$ cat config.mk
export PLATFORM = ihp-sg13g2
export DESIGN_NAME = spi_flash_sequencer_flat
export DESIGN_NICKNAME = d
export VERILOG_FILES = /design/src/rtl/spi_flash_sequencer_if.sv /design/src/rtl/spi_flash_sequencer.sv /design/src/flat_wrapper.sv
export SDC_FILE = /design/constraint.sdc
export NUM_CORES = 1
export LEC_CHECK = 0
export ABC_CLOCK_PERIOD_IN_PS = 3400
export BUFFER_PORTS_ARGS = -buffer_cell sg13g2_buf_4
export CAP_MARGIN = 20
export CORE_UTILIZATION = 61
export CTS_CLUSTER_SIZE = 6
export DETAILED_ROUTE_END_ITERATION = 6
export HOLD_SLACK_MARGIN = 0.02
export PLACE_DENSITY = 0.89
export SLEW_MARGIN = 15
export SYNTH_ARGS = -nofsm -noshare
export SYNTH_HDL_FRONTEND = slang
export SYNTH_SLANG_ARGS = --single-unit
$ cat constraint.sdc
create_clock -name ACLK -period 3.4 [get_ports ACLK]
set_input_delay 0.68 -clock ACLK [delete_from_list [all_inputs] [get_ports ACLK]]
set_output_delay 0.68 -clock ACLK [all_outputs]
set_load 0.02 [all_outputs]
$ cat src/rtl/spi_flash_sequencer_if.sv
// spi_flash_sequencer_if: requester ports and SPI byte-engine handshake of the flash sequencer.
interface spi_flash_sequencer_if #(parameter int DATA_SIZE = 32);
  logic init_done;
  logic rd_req, rd_ack;
  logic [23:0] rd_addr;
  logic [DATA_SIZE-1:0] rd_data;
  logic wr_req, wr_ack, wr_err;
  logic [23:0] wr_addr;
  logic [DATA_SIZE-1:0] wr_data;
  logic byte_start, byte_done;
  logic [7:0] byte_tx, byte_rx;
  logic spi_cs_n, busy;
  modport slave (
    input  init_done, rd_req, rd_addr, wr_req, wr_addr, wr_data, byte_done, byte_rx,
    output rd_ack, rd_data, wr_ack, wr_err, byte_start, byte_tx, spi_cs_n, busy
  );
  modport master (
    output init_done, rd_req, rd_addr, wr_req, wr_addr, wr_data, byte_done, byte_rx,
    input  rd_ack, rd_data, wr_ack, wr_err, byte_start, byte_tx, spi_cs_n, busy
  );
endinterface

$ cat src/rtl/spi_flash_sequencer.sv
// spi_flash_sequencer: arbitrates read/program requesters and expands them into SPI flash command bytes.
module spi_flash_sequencer #(
  parameter int DATA_SIZE = 32,
  parameter int CS_GAP    = 2,
  parameter int POLL_MAX  = 1023
) (
  input logic ACLK,
  input logic ARESETn,
  spi_flash_sequencer_if.slave bus
);
  localparam int NB = DATA_SIZE / 8;
  typedef enum logic [3:0] {IDLE, GRANT, WREN, GAP1, PROG, GAP2, POLL, RD, DONE} state_t;
  state_t state_q, state_d;
  logic [3:0] cnt_q, cnt_d, total;
  logic [9:0] poll_q, poll_d;
  logic [23:0] addr_q, addr_d;
  logic [DATA_SIZE-1:0] data_q, data_d, rd_data_q, rd_data_d;
  logic [7:0] tx_q, tx_d;
  logic start_q, start_d, wait_q, wait_d, cs_n_q, cs_n_d, wr_q, wr_d, err_q, err_d;
  logic cmd, fin;
  always_ff @(posedge ACLK or negedge ARESETn)
    if (!ARESETn) begin
      state_q   <= IDLE;
      cnt_q     <= '0;
      poll_q    <= '0;
      addr_q    <= '0;
      data_q    <= '0;
      rd_data_q <= '0;
      tx_q      <= '0;
      start_q   <= 1'b0;
      wait_q    <= 1'b0;
      cs_n_q    <= 1'b1;
      wr_q      <= 1'b1;
      err_q     <= 1'b0;
    end else begin
      state_q   <= state_d;
      cnt_q     <= cnt_d;
      poll_q    <= poll_d;
      addr_q    <= addr_d;
      data_q    <= data_d;
      rd_data_q <= rd_data_d;
      tx_q      <= tx_d;
      start_q   <= start_d;
      wait_q    <= wait_d;
      cs_n_q    <= cs_n_d;
      wr_q      <= wr_d;
      err_q     <= err_d;
    end
  always_comb begin
    state_d   = state_q;
    cnt_d     = cnt_q;
    poll_d    = poll_q;
    addr_d    = addr_q;
    data_d    = data_q;
    rd_data_d = rd_data_q;
    tx_d      = tx_q;
    start_d   = 1'b0;
    wait_d    = wait_q;
    cs_n_d    = cs_n_q;
    wr_d      = wr_q;
    err_d     = err_q;
    fin       = 1'b0;
    cmd       = state_q inside {WREN, PROG, POLL, RD};
    total     = state_q == WREN ? 4'd1 : 4'(4 + NB);
    case (state_q)
      IDLE: if (bus.init_done && (bus.rd_req || bus.wr_req)) begin
        wr_d    = bus.wr_req && (!bus.rd_req || !wr_q);
        state_d = GRANT;
      end
      GRANT: begin
        addr_d  = wr_q ? bus.wr_addr : bus.rd_addr;
        data_d  = bus.wr_data;
        state_d = wr_q ? WREN : RD;
      end
      GAP1, GAP2: begin
        cnt_d = cnt_q + 4'd1;
        if (int'(cnt_q) + 1 >= CS_GAP) begin
          cnt_d   = '0;
          state_d = state_q == GAP1 ? PROG : POLL;
        end
      end
      DONE: state_d = IDLE;
      default: ;
    endcase
    if (cmd && !wait_q) begin
      start_d = 1'b1;
      wait_d  = 1'b1;
      cs_n_d  = 1'b0;
      // the poll counter tracks status bytes, so cnt only marks opcode vs status phase there
      cnt_d   = state_q == POLL ? (cnt_q == '0 ? 4'd1 : 4'd2) : cnt_q + 4'd1;
      tx_d    = cnt_q == '0 ? (state_q == WREN ? 8'h06 : state_q == PROG ? 8'h02 : state_q == POLL ? 8'h05 : 8'h03)
              : (state_q == POLL || (state_q == RD && cnt_q >= 4'd4)) ? 8'h00
              : cnt_q < 4'd4 ? addr_q[23:16] : data_q[DATA_SIZE-1 -: 8];
      addr_d  = (cnt_q != '0 && cnt_q < 4'd4) ? addr_q << 8 : addr_q;
      data_d  = (state_q == PROG && cnt_q >= 4'd4) ? data_q << 8 : data_q;
    end else if (cmd && bus.byte_done) begin
      wait_d = 1'b0;
      if (state_q == RD && cnt_q >= 4'd5) data_d = (data_q << 8) | DATA_SIZE'(bus.byte_rx);
      if (state_q == POLL && cnt_q == 4'd2) poll_d = poll_q + 10'd1;
      fin = state_q == POLL ? (cnt_q == 4'd2 && (!bus.byte_rx[0] || int'(poll_q) + 1 >= POLL_MAX)) : cnt_q == total;
      if (fin) begin
        cs_n_d    = 1'b1;
        cnt_d     = '0;
        poll_d    = '0;
        err_d     = state_q == POLL && bus.byte_rx[0];
        rd_data_d = state_q == RD ? data_d : rd_data_q;
        state_d   = state_q == WREN ? GAP1 : state_q == PROG ? GAP2 : DONE;
      end
    end
  end
  assign bus.rd_ack     = state_q == DONE && !wr_q;
  assign bus.wr_ack     = state_q == DONE && wr_q;
  assign bus.wr_err     = state_q == DONE && wr_q && err_q;
  assign bus.rd_data    = rd_data_q;
  assign bus.byte_start = start_q;
  assign bus.byte_tx    = tx_q;
  assign bus.spi_cs_n   = cs_n_q;
  assign bus.busy       = state_q != IDLE;
endmodule

$ cat src/flat_wrapper.sv
// flat-port wrapper written by rule: the top's interface ports become plain ports
module spi_flash_sequencer_flat 
#(
  parameter int DATA_SIZE = 32,
  parameter int CS_GAP    = 2,
  parameter int POLL_MAX  = 1023
)
  (ACLK, ARESETn, bus_init_done, bus_rd_req, bus_rd_addr, bus_wr_req, bus_wr_addr, bus_wr_data, bus_byte_done, bus_byte_rx, bus_rd_ack, bus_rd_data, bus_wr_ack, bus_wr_err, bus_byte_start, bus_byte_tx, bus_spi_cs_n, bus_busy);
  spi_flash_sequencer_if #(.DATA_SIZE(DATA_SIZE)) bus_i ();
  input logic ACLK;
  input logic ARESETn;
  input wire logic [$bits(bus_i.init_done)-1:0] bus_init_done;
  input wire logic [$bits(bus_i.rd_req)-1:0] bus_rd_req;
  input wire logic [$bits(bus_i.rd_addr)-1:0] bus_rd_addr;
  input wire logic [$bits(bus_i.wr_req)-1:0] bus_wr_req;
  input wire logic [$bits(bus_i.wr_addr)-1:0] bus_wr_addr;
  input wire logic [$bits(bus_i.wr_data)-1:0] bus_wr_data;
  input wire logic [$bits(bus_i.byte_done)-1:0] bus_byte_done;
  input wire logic [$bits(bus_i.byte_rx)-1:0] bus_byte_rx;
  output wire logic [$bits(bus_i.rd_ack)-1:0] bus_rd_ack;
  output wire logic [$bits(bus_i.rd_data)-1:0] bus_rd_data;
  output wire logic [$bits(bus_i.wr_ack)-1:0] bus_wr_ack;
  output wire logic [$bits(bus_i.wr_err)-1:0] bus_wr_err;
  output wire logic [$bits(bus_i.byte_start)-1:0] bus_byte_start;
  output wire logic [$bits(bus_i.byte_tx)-1:0] bus_byte_tx;
  output wire logic [$bits(bus_i.spi_cs_n)-1:0] bus_spi_cs_n;
  output wire logic [$bits(bus_i.busy)-1:0] bus_busy;
  assign bus_i.init_done = bus_init_done;
  assign bus_i.rd_req = bus_rd_req;
  assign bus_i.rd_addr = bus_rd_addr;
  assign bus_i.wr_req = bus_wr_req;
  assign bus_i.wr_addr = bus_wr_addr;
  assign bus_i.wr_data = bus_wr_data;
  assign bus_i.byte_done = bus_byte_done;
  assign bus_i.byte_rx = bus_byte_rx;
  assign bus_rd_ack = bus_i.rd_ack;
  assign bus_rd_data = bus_i.rd_data;
  assign bus_wr_ack = bus_i.wr_ack;
  assign bus_wr_err = bus_i.wr_err;
  assign bus_byte_start = bus_i.byte_start;
  assign bus_byte_tx = bus_i.byte_tx;
  assign bus_spi_cs_n = bus_i.spi_cs_n;
  assign bus_busy = bus_i.busy;
  spi_flash_sequencer #(.DATA_SIZE(DATA_SIZE), .CS_GAP(CS_GAP), .POLL_MAX(POLL_MAX)) u_core (.ACLK(ACLK), .ARESETn(ARESETn), .bus(bus_i));
endmodule
# --- Yosys cells after proc, flatten, opt, wreduce, memory -nomap -nowiden ---
# Cells that the tools add are included.
word_totals:
  reg_bits: 119
  in_bits: 94
  out_inout_bits: 46
  elab_cells: 115
op_classes:
  add_sub_neg: 4
  n_lt_le_gt_ge: 5
  eq_ne: 12
  muxes: 42
  bitwise: 2
  n_reduce_logical: 38
op_table:
  columns: ["operator", "count"]
  rows:
  - ["2-to-1 mux 32 bit", 5]
  - ["2-to-1 mux 24 bit", 4]
  - ["2-to-1 mux 4 bit", 14]
  - ["2-to-1 mux 8 bit", 5]
  - [">= comparator 32 x 11 -> 1 bit, second input constant", 1]
  - [">= comparator 32 x 3 -> 1 bit, second input constant", 1]
  - ["OR 32 x 8 -> 32 bit", 1]
  - ["2-to-1 mux 10 bit", 2]
  - ["equality test 4 x 3 -> 1 bit, second input constant", 4]
  - ["case mux 4 bit (4 select lines)", 1]
  - ["logical AND 1 bit", 14]
  - ["equality test 4 x 2 -> 1 bit, second input constant", 3]
  - ["nonzero test 4 bit", 3]
  - ["adder 10 x 1 -> 11 bit, second input constant", 1]
  - ["adder 10 x 1 -> 10 bit, second input constant", 1]
  - [">= comparator 4 x 3 -> 1 bit, second input constant", 2]
  - ["logical NOT 4 bit", 2]
  - ["nonzero test 2 bit", 4]
  - ["2-to-1 mux 1 bit", 7]
  - ["2-to-1 mux 3 bit", 2]
  - ["AND reduction 2 bit", 3]
  - ["AND reduction 3 bit", 2]
  - ["adder 4 x 1 -> 5 bit, second input constant", 1]
  - ["adder 4 x 1 -> 4 bit, second input constant", 1]
  - ["other kinds (11)", 19]

# --- Depth between registers and ports, before layout ---
# Gate-level depths: netlist of run 1.
logic_depth:
  depth_word: 8
  mapped_depth: 11
  mapped_depth_nobuf: 7

# --- Least setup slack after synthesis of run 1 ---
# Ideal clock, no wire load.
synth_path:
  kind: "register to output"
  startpoint: "register u_core.wr_q"
  endpoint: "output port bus_wr_err"
  t_arrival_ps: 1184
  required_ps: 2720
  setup_slack_ps: 1536
  path_stages_with_launch: 6
  path_buffers: 3
  path_cell_list: "dfrbpq_1 > buf_1 > buf_1 > buf_1 > nor4_1 > and2_1"
synth_between:
  elab_chain_len: 2
synth_rtl:
  columns: ["item", "line_no", "text"]
  rows:
  - ["from (decl)", "spi_flash_sequencer.sv:19", "logic start_q, start_d, wait_q, wait_d, cs_n_q, cs_n_d, wr_q, wr_d, err_q, err_d;"]
  - ["from (signal assigned)", "spi_flash_sequencer.sv:46", "wr_q <= wr_d;"]
  - ["logical AND 1 bit", null, null]
  - ["named net bus_wr_ack", "flat_wrapper.sv:22", "output wire logic [$bits(bus_i.wr_ack)-1:0] bus_wr_ack;"]
  - ["logical AND 1 bit", "spi_flash_sequencer.sv:113", "assign bus.wr_err = state_q == DONE && wr_q && err_q;"]
  - ["to (decl)", "flat_wrapper.sv:23", "output wire logic [$bits(bus_i.wr_err)-1:0] bus_wr_err;"]
# The timed path passes the listed nets, and every way through them passes these cells.

# --- Worst setup path after layout of run 1 ---
layout_path:
  startpoint: "register u_core.state_q[0]"
  endpoint: "register u_core.addr_q[18]"
layout_between:
  elab_chain_len: 5
  word_cells_on_any_way: 11
  classes_between: "eq/ne (6); mux (1); reduce/logical (4)"
layout_rtl:
  columns: ["item", "line_no", "text"]
  rows:
  - ["from (decl)", "spi_flash_sequencer.sv:13", "state_t state_q, state_d;"]
  - ["from (signal assigned)", "spi_flash_sequencer.sv:36", "state_q <= state_d;"]
  - ["equality test 4 x 2 -> 1 bit or equality test 4 x 3 -> 1 bit (tied branches)", "spi_flash_sequencer.sv:63", "cmd = state_q inside {WREN, PROG, POLL, RD};"]
  - ["nonzero test 4 bit", "spi_flash_sequencer.sv:63", null]
  - ["logical AND 1 bit", "spi_flash_sequencer.sv:85", "if (cmd && !wait_q) begin"]
  - ["!= test 2 bit (no line) or nonzero test 2 bit (tied branches)", null, null]
  - ["AND reduction 2 bit (no line)", null, null]
  - ["to (signal assigned)", "spi_flash_sequencer.sv:39", "addr_q <= addr_d;"]
  - ["to (decl)", "spi_flash_sequencer.sv:16", "logic [23:0] addr_q, addr_d;"]
# Parallel ways exist; a longest one is shown, timed or not.
# A chain may end at the register's enable or synchronous reset.

==> flow_summary.rst, run 1 <==
.. list-table::
   :header-rows: 1

   * - Metric
     - Value
   * - Crit path DAT
     - 2.43 ns
   * - Wire length of the first global-routing pass
     - 47420 µm
   * - Worst slew margin relative to its limit
     - 81.08%
   * - TritonCTS clock tree
     - built
   * - Initial antenna violation count
     - 0
   * - Number of fillers in the final layout
     - 661
   * - Total cell area at the placement stage
     - 14190 µm²
   * - Clock Latency Late Sink
     - 0.37 ns
   * - Maximum fanout count along the critical path
     - 8
   * - Total length of routed wires
     - 30500 µm
   * - Type of origin of the critical path
     - flop
   * - Setup_tns
     - 0 ns
   * - Leak
     - 370.3 nW
   * - Total number of nets in the final design
     - 1131
   * - Synth Net Count
     - 916
   * - CP Buf/Inv Count
     - 6
   * - H-tree depth
     - 5
   * - Crit path max-delay cell type
     - sg13g2_nand2b_1
   * - Type of the tightest min-delay check
     - reg -> reg
   * - Family with the most delay on the worst path
     - buffers and inverters
   * - Global route total overflow
     - 0
   * - Post-Route Skew
     - 0.01196 ns
   * - Library cell with the highest instance count after synthesis
     - sg13g2_nand2_1
   * - YS warnings
     - 1
   * - Max Freq
     - 0.4564 GHz
   * - Number of routed nets with antenna violations
     - 0
   * - Well-tap cell count
     - 0
   * - Count of maximum capacitance violations
     - 0
   * - Share of layout cells above drive strength 1
     - 19.16%
   * - Number of buffers on the longest clock path
     - 3
   * - Horizontal die dimension
     - 176.2 µm
   * - Placed cells
     - 986
   * - Combined area of all synthesized cells
     - 12170 µm²
   * - Pwr/cell area
     - 250.8 nW/µm²
   * - Critical path capture point type
     - flop
   * - Half-perimeter wire length after detailed placement
     - 22330 µm
   * - Fraction of synthesized cell area taken by the top area cell type
     - 47.92%
   * - Max-fanout violation count
     - 1
   * - Count of boundary I/O pins
     - 140
   * - Vias in the first global route
     - 6842
   * - Finished layout cell area
     - 15740 µm²
   * - GRT Overall Usage
     - 13.27%
   * - Quantity of gates resized following cts
     - 0
   * - Area taken by flip-flops and latches
     - 5830 µm²
   * - Avg WL per Cell
     - 29.22 µm
   * - Starting DRT DRC Count
     - 521
   * - Die area
     - 31050 µm²
   * - Worst Path Required
     - 3.64 ns
   * - Total setup violations reported at the end of the flow
     - 0
   * - Area of the core
     - 19140 µm²
   * - Violated checks
     - max-fanout violations
   * - Total design power
     - 0.003947 W
   * - Number of buffers inserted by port buffering
     - 139
   * - Non-Filler Instances
     - 1044
   * - Shortest period the worst path allows
     - 2.191 ns
   * - Final GP Congestion
     - 0.5867
   * - Die Y-Extent
     - 176.2 µm
   * - Post-Synthesis Mean Instance Area
     - 14.80 µm²
   * - Total iterations of the first detailed-routing run
     - 5
   * - Worst-margin pin slew
     - 0.4743 ns
   * - Unrepaired setup endpoints after global routing
     - false
   * - Initial Utilization
     - 63.57%
   * - Worst path cell trace
     - buf_1 -> nor2b_1 -> o21ai_1 -> nand2b_1 -> inv_2 -> buf_1 -> buf_1 -> buf_1 -> buf_1 -> nor2_1 -> a21oi_1 -> o21ai_1
   * - Top post-synthesis cells by area
     - sg13g2_dfrbpq_1 (48%), sg13g2_a21oi_1 (8.7%), sg13g2_nand2_1 (8.5%)
   * - Delay contributed by the slowest stage of the critical path
     - 0.27 ns
   * - Period utilization
     - 64.45%
   * - Synthesis-to-finish area growth
     - 29.40%
   * - DRC violations left
     - 0
   * - Path type of the worst setup path
     - reg -> reg
   * - Most prevalent standard cell on the critical path
     - sg13g2_buf_1
   * - Max Slew Vio Count
     - 0
   * - Clock root buffer
     - sg13g2_buf_8
   * - #FFs+latches synth
     - 119
   * - Pin count of the biggest net entering global routing
     - 17
   * - Area taken by multi-input logic gates
     - 5423 µm²
   * - Number of buffers inserted for hold repair after clock tree synthesis
     - 0
   * - Antenna diode count
     - 0
   * - Number of placement rows
     - 36
   * - Netlist cell types
     - 32
   * - Peak ir drop on the vdd network
     - 0.004814 V
   * - Number of clock sinks
     - 119
   * - Commonest cells in the netlist
     - sg13g2_nand2_1 (143), sg13g2_dfrbpq_1 (119), sg13g2_a21oi_1 (116)
   * - Result of the run
     - finished, violations left
   * - Via/cell ratio
     - 6.725
   * - Portion of the post-synthesis area used by sequential elements
     - 47.92%
   * - Number of clock buffers inserted by TritonCTS
     - 49
   * - Routed via count
     - 7021
   * - Post-CTS setup repair buffer count
     - 0
   * - Total count of hold-check failures in the final report
     - 0
   * - Cell type with the highest aggregate area in the netlist
     - sg13g2_dfrbpq_1
   * - Prevailing post-synth register cell
     - sg13g2_dfrbpq_1
   * - Gate count of the mapped netlist
     - 822
   * - Clock-pin slew reported for the worst setup and hold paths after clock tree synthesis
     - 0.03 ns
## layout make-up
cell class,count,area share [%]
clock buffer,49,9.555
inverter,49,1.706
clock inverter,9,0.3112
multi-input combinational,590,34.45
sequential,119,37.03
timing repair buffer,228,16.94
## state kept, by name, summed over array words and instances (netlist names)
signal,cells
u_core.data_q,32
u_core.wr_q,1
u_core.bus.spi_cs_n,1
u_core.err_q,1
u_core.poll_q,10
u_core.bus.byte_start,1
u_core.bus.rd_data,32
u_core.wait_q,1
u_core.state_q,4
u_core.addr_q,24
u_core.bus.byte_tx,8
u_core.cnt_q,4
## kinds of logic (layout without fill, tap and decap cells)
| logic type | after synthesis | count (layout) | synth area share, % |
|---|---|---|---|
| muxes | 11 | 11 | 1.641 |
| buffers and inverters | 113 | 335 | 7.502 |
| AOI/OAI and AO/OA | 276 | 276 | 22.55 |
| and+or+nand+nor | 301 | 301 | 20.15 |
| DFF | 119 | 119 | 47.92 |
| xor gates and xnor gates | 2 | 2 | 0.2386 |
## report_power, final
group / internal [W] / switching, W
clock: 0.00140 / 0.000569
combinational: 0.0000710 / 0.0000594
sequential: 0.00184 / 0.00000655
total: 0.00331 / 0.000635
## final timing paths
kind	startpoint	end	slack [ns]	depth (start not counted)
max	u_core.state_q[0]$_DFF_PN0_	u_core.addr_q[18]$_DFFE_PN0P_	1.21	12
min	u_core.addr_q[3]$_DFFE_PN0P_	u_core.addr_q[3]$_DFFE_PN0P_	0.28	2
max reg2reg	u_core.state_q[0]$_DFF_PN0_	u_core.addr_q[18]$_DFFE_PN0P_	1.21	12
min reg2reg	u_core.addr_q[3]$_DFFE_PN0P_	u_core.addr_q[3]$_DFFE_PN0P_	0.28	2
max in group asynchronous	ARESETn	u_core.poll_q[1]$_DFFE_PN0P_	1.98	5
min in group asynchronous	ARESETn	u_core.bus.rd_data[4]$_DFFE_PN0P_	0.53	1
## layer usage
layer | wire (µm) | vias to the layer above | GRT usage, %
Metal2 | 15040 | 3197 | 34.22
Metal4 | 2697 | 10 | 1.312
Metal5 | 40 | - | 0
Metal3 | 12730 | 460 | 19.39
Metal1 | - | 3354 | -
## placed cells by master (no fill, tap or decap), types with 3 or more instances in the layout
| cell | instances |
|---|---|
| sg13g2_nand2_1 | 143 |
| sg13g2_buf_4 | 139 |
| sg13g2_dfrbpq_1 | 119 |
| sg13g2_a21oi_1 | 116 |
| sg13g2_o21ai_1 | 95 |
| sg13g2_buf_1 | 87 |
| sg13g2_inv_1 | 57 |
| sg13g2_nor2_1 | 51 |
| sg13g2_buf_8 | 33 |
| sg13g2_and2_1 | 29 |
| sg13g2_a221oi_1 | 22 |
| sg13g2_a22oi_1 | 22 |
| sg13g2_a21o_1 | 19 |
| sg13g2_nand2b_1 | 16 |
| sg13g2_buf_16 | 16 |
| sg13g2_nor3_1 | 15 |
| sg13g2_mux2_1 | 11 |
| sg13g2_nand3_1 | 10 |
| sg13g2_nand4_1 | 8 |
| sg13g2_nor2b_1 | 6 |
| sg13g2_or2_1 | 5 |
| sg13g2_or3_1 | 4 |
| sg13g2_nor4_1 | 3 |
| sg13g2_and3_1 | 3 |
## per-stage QoR
stage / worst slack (ns) / hold WS, ns / utilization, %
after global placement: 1.515 / 0.2732 / 74.14
after detailed placement: 1.367 / 0.2768 / 74.14
after CTS: 1.296 / 0.2866 / 82.25
after floorplan: 1.536 / 0.2626 / -
final: 1.209 / 0.2843 / 82.25
after global routing: 1.024 / 0.2932 / 82.25
## worst reg2reg max path, delay by kind of cell (launching register included)
kind,cells,stage delay (ns)
flops,1,0.23
buf+inv,6,1.02
simple gates,3,0.47
compound gates,3,0.34
(Power assumes the default switching activity.)
==> run 2: changes to the inputs <==
Settings changed: ABC_AREA from default to 1, ABC_CLOCK_PERIOD_IN_PS 3400 to 1950, CORE_UTILIZATION 61 to 51, PLACE_DENSITY 0.89 to 0.79.
Clock period 3.4 ns to 1.95 ns, I/O delays scaled along.
==> flow_summary.rst, run 2 <==
.. list-table::
   :header-rows: 1

   * - Metric
     - Value
   * - Peak ir drop on the vdd network
     - 0.03181 V
   * - Fraction of synthesized cell area taken by the top area cell type
     - 46.22%
   * - Number of placement rows
     - 41
   * - Number of buffers inserted for hold repair after clock tree synthesis
     - 0
   * - Main combinational cell family by area after synthesis
     - simple AND/OR/NAND/NOR gates
   * - Crit path DAT
     - 2.02 ns
   * - Leak
     - 621.0 nW
   * - Final worst setup slack
     - 0.1565 ns
   * - Via/cell ratio
     - 5.971
   * - Die area
     - 36970 µm²
   * - Synthesis-to-finish area growth
     - 30.41%
   * - Most prevalent standard cell on the critical path
     - sg13g2_nand2_1
   * - Maximum fanout count along the critical path
     - 7
   * - Final GP Congestion
     - 0.5053
   * - Share of layout cells above drive strength 1
     - 17.82%
   * - Clock-pin slew reported for the worst setup and hold paths after clock tree synthesis
     - 0.02 ns
   * - Number of buffers on the longest clock path
     - 3
   * - Worst-margin pin slew
     - 0.4114 ns
   * - Post-synthesis xor/xnor area fraction
     - 0.5754%
   * - Number of buffers inserted by port buffering
     - 139
   * - Crit path max-delay cell type
     - sg13g2_nand4_1
   * - GRT Overall Usage
     - 10.28%
   * - Half-perimeter wire length after detailed placement
     - 22330 µm
   * - Setup_tns
     - 0 ns
   * - Non-Filler Instances
     - 1167
   * - Well-tap cell count
     - 0
   * - Count of boundary I/O pins
     - 140
   * - Max-fanout violation count
     - 1
   * - Die Y-Extent
     - 192.3 µm
   * - Routed via count
     - 6968
   * - Quantity of gates resized following cts
     - 0
   * - Prevailing post-synth register cell
     - sg13g2_dfrbpq_1
   * - #FFs+latches synth
     - 119
   * - Gate count of the mapped netlist
     - 913
   * - Clock share of power
     - 50.3%
   * - Synth Net Count
     - 1007
   * - Total setup violations reported at the end of the flow
     - 0
   * - Number of clock buffers inserted by TritonCTS
     - 49
   * - Portion of the post-synthesis area used by sequential elements
     - 46.22%
   * - Vias in the first global route
     - 6811
   * - Worst slew margin relative to its limit
     - 83.59%
   * - Wire length of the first global-routing pass
     - 44320 µm
   * - TritonCTS clock tree
     - built
   * - Post-Route Skew
     - 0.004590 ns
   * - Pin count of the biggest net entering global routing
     - 17
   * - Clock root buffer
     - sg13g2_buf_8
   * - Placed cells
     - 1109
   * - Worst path cell trace
     - inv_1 -> nand3_1 -> nor2_1 -> nand2_1 -> buf_1 -> o21ai_1 -> nand4_1 -> nand2_1
   * - Initial Utilization
     - 51.85%
   * - Combined area of all synthesized cells
     - 12610 µm²
   * - Initial antenna violation count
     - 0
   * - Worst-case setup slack after placement
     - 0.2173 ns
   * - Post-Synthesis Mean Instance Area
     - 13.82 µm²
   * - Total length of routed wires
     - 28350 µm
   * - Post-CTS setup repair buffer count
     - 0
   * - Area of the core
     - 24330 µm²
   * - Count of maximum capacitance violations
     - 0
   * - Unrepaired setup endpoints after global routing
     - false
   * - Total iterations of the first detailed-routing run
     - 4
   * - Result of the run
     - finished, violations left
   * - Critical path capture point type
     - flop
   * - Top post-synthesis cells by area
     - sg13g2_dfrbpq_1 (46%), sg13g2_nand2_1 (12%), sg13g2_o21ai_1 (7.7%)
   * - Antenna diode count
     - 0
   * - Max Slew Vio Count
     - 0
   * - Worst Path Required
     - 2.18 ns
   * - Type of the tightest min-delay check
     - in -> reg
   * - Netlist cell types
     - 27
   * - Total number of nets in the final design
     - 1254
   * - Violated checks
     - max-fanout violations
   * - Number of clock sinks
     - 119
   * - Horizontal die dimension
     - 192.3 µm
   * - Family with the most delay on the worst path
     - simple AND/OR/NAND/NOR gates
   * - Delay contributed by the slowest stage of the critical path
     - 0.28 ns
   * - Leading cell type in the layout, fill and taps excluded
     - sg13g2_nand2_1
   * - Most frequent cells in the layout
     - sg13g2_nand2_1 (216), sg13g2_buf_4 (139), sg13g2_dfrbpq_1 (119)
   * - Number of routed nets with antenna violations
     - 0
   * - Path type of the worst setup path
     - reg -> reg
   * - Avg WL per Cell
     - 24.29 µm
   * - YS warnings
     - 1
   * - Global route total overflow
     - 0
   * - Net switching fraction of the power
     - 15.72%
   * - Clock Latency Late Sink
     - 0.36 ns
   * - CP Buf/Inv Count
     - 2
   * - Mux share of post-synthesis cell area
     - 2.302%
   * - H-tree depth
     - 5
   * - Type of origin of the critical path
     - flop
   * - Shortest period the worst path allows
     - 1.793 ns
   * - Pwr/cell area
     - 411.5 nW/µm²
   * - Commonest cells in the netlist
     - sg13g2_nand2_1 (216), sg13g2_dfrbpq_1 (119), sg13g2_o21ai_1 (107)
   * - Total cell area at the placement stage
     - 14890 µm²
   * - Max Freq
     - 0.5576 GHz
   * - Compound-Gate Fraction of Synth Area
     - 15.50%
   * - DRC violations left
     - 0
   * - Reg-to-reg setup timing slack
     - 0.16 ns
   * - Total design power
     - 0.006768 W
   * - Period utilization
     - 91.97%
   * - Cell-internal power
     - 0.005704 W
   * - Total net switching power
     - 0.001064 W
   * - Cell type with the highest aggregate area in the netlist
     - sg13g2_dfrbpq_1
   * - Starting DRT DRC Count
     - 391
   * - Finished layout cell area
     - 16450 µm²
   * - Sequential share of power
     - 46.4%
   * - Library cell with the highest instance count after synthesis
     - sg13g2_nand2_1
   * - Total count of hold-check failures in the final report
     - 0
   * - Portion of total power attributed to combinational logic
     - 3.4%
   * - Simple-Gate Fraction of Synth Area
     - 27.33%
run 2: layer usage:
metal / routed length [µm] / track usage [%] / part of all wire (%)
Metal4: 956 / 0.09643 / 3.4
Metal2: 15160 / 25.80 / 53
Metal5: 46 / 0 / 0.16
Metal3: 12180 / 16.21 / 43
run 2: final cells by class:
cell class	count	area [µm²]
Fill cell	1209	7876
Sequential cell	119	5830
Inverter	71	388.3
Clock buffer	49	1504
Timing Repair Buffer	259	2912
Multi-Input combinational cell	660	5766
Clock inverter	9	48.99
run 2: worst paths after layout:
path / from / endpoint / cells after the start
setup / recovery: u_core.state_q[3]$_DFF_PN0_ / u_core.bus.rd_data[22]$_DFFE_PN0P_ / 8
hold / removal: bus_byte_rx[0] / u_core.err_q$_DFFE_PN0P_ / 3
setup reg to reg: u_core.state_q[3]$_DFF_PN0_ / u_core.bus.rd_data[22]$_DFFE_PN0P_ / 8
hold reg to reg: u_core.bus.spi_cs_n$_DFFE_PN1P_ / u_core.bus.spi_cs_n$_DFFE_PN1P_ / 2
max in group asynchronous: ARESETn / u_core.bus.byte_start$_DFF_PN0_ / 3
min in group asynchronous: ARESETn / u_core.poll_q[9]$_DFFE_PN0P_ / 1
run 2: cells by family (layout without fill, tap and decap cells):
group / Yosys count / in the layout
xor gates and xnor gates: 5 / 5
DFF: 119 / 119
AOI/OAI and AO/OA: 209 / 209
and+or+nand+nor: 430 / 430
muxes: 16 / 16
buffers and inverters: 134 / 388
run 2: metrics by stage:
stage               hold WS (ns)  util (%)
finish                    0.2207     67.62
global route              0.1970     67.62
CTS                       0.1996     67.61
detailed placement        0.2838     61.23
global placement          0.2771     61.23
floorplan                 0.2654         -
run 2: power groups by stage:
stage	clock, W	combinational, W	sequential (W)
after floorplan	0	0.0000682	0.00316
after global placement	0	0.000226	0.00316
after detailed placement	0	0.000229	0.00316
after CTS	0.00341	0.000230	0.00314
after global routing	0.00354	0.000248	0.00314
final	0.00340	0.000229	0.00314
run 2: worst min-delay path, cell delays in order:
cell and delay, ns:
sg13g2_buf_4 0.06, sg13g2_nand2_1 0.04, sg13g2_o21ai_1 0.05
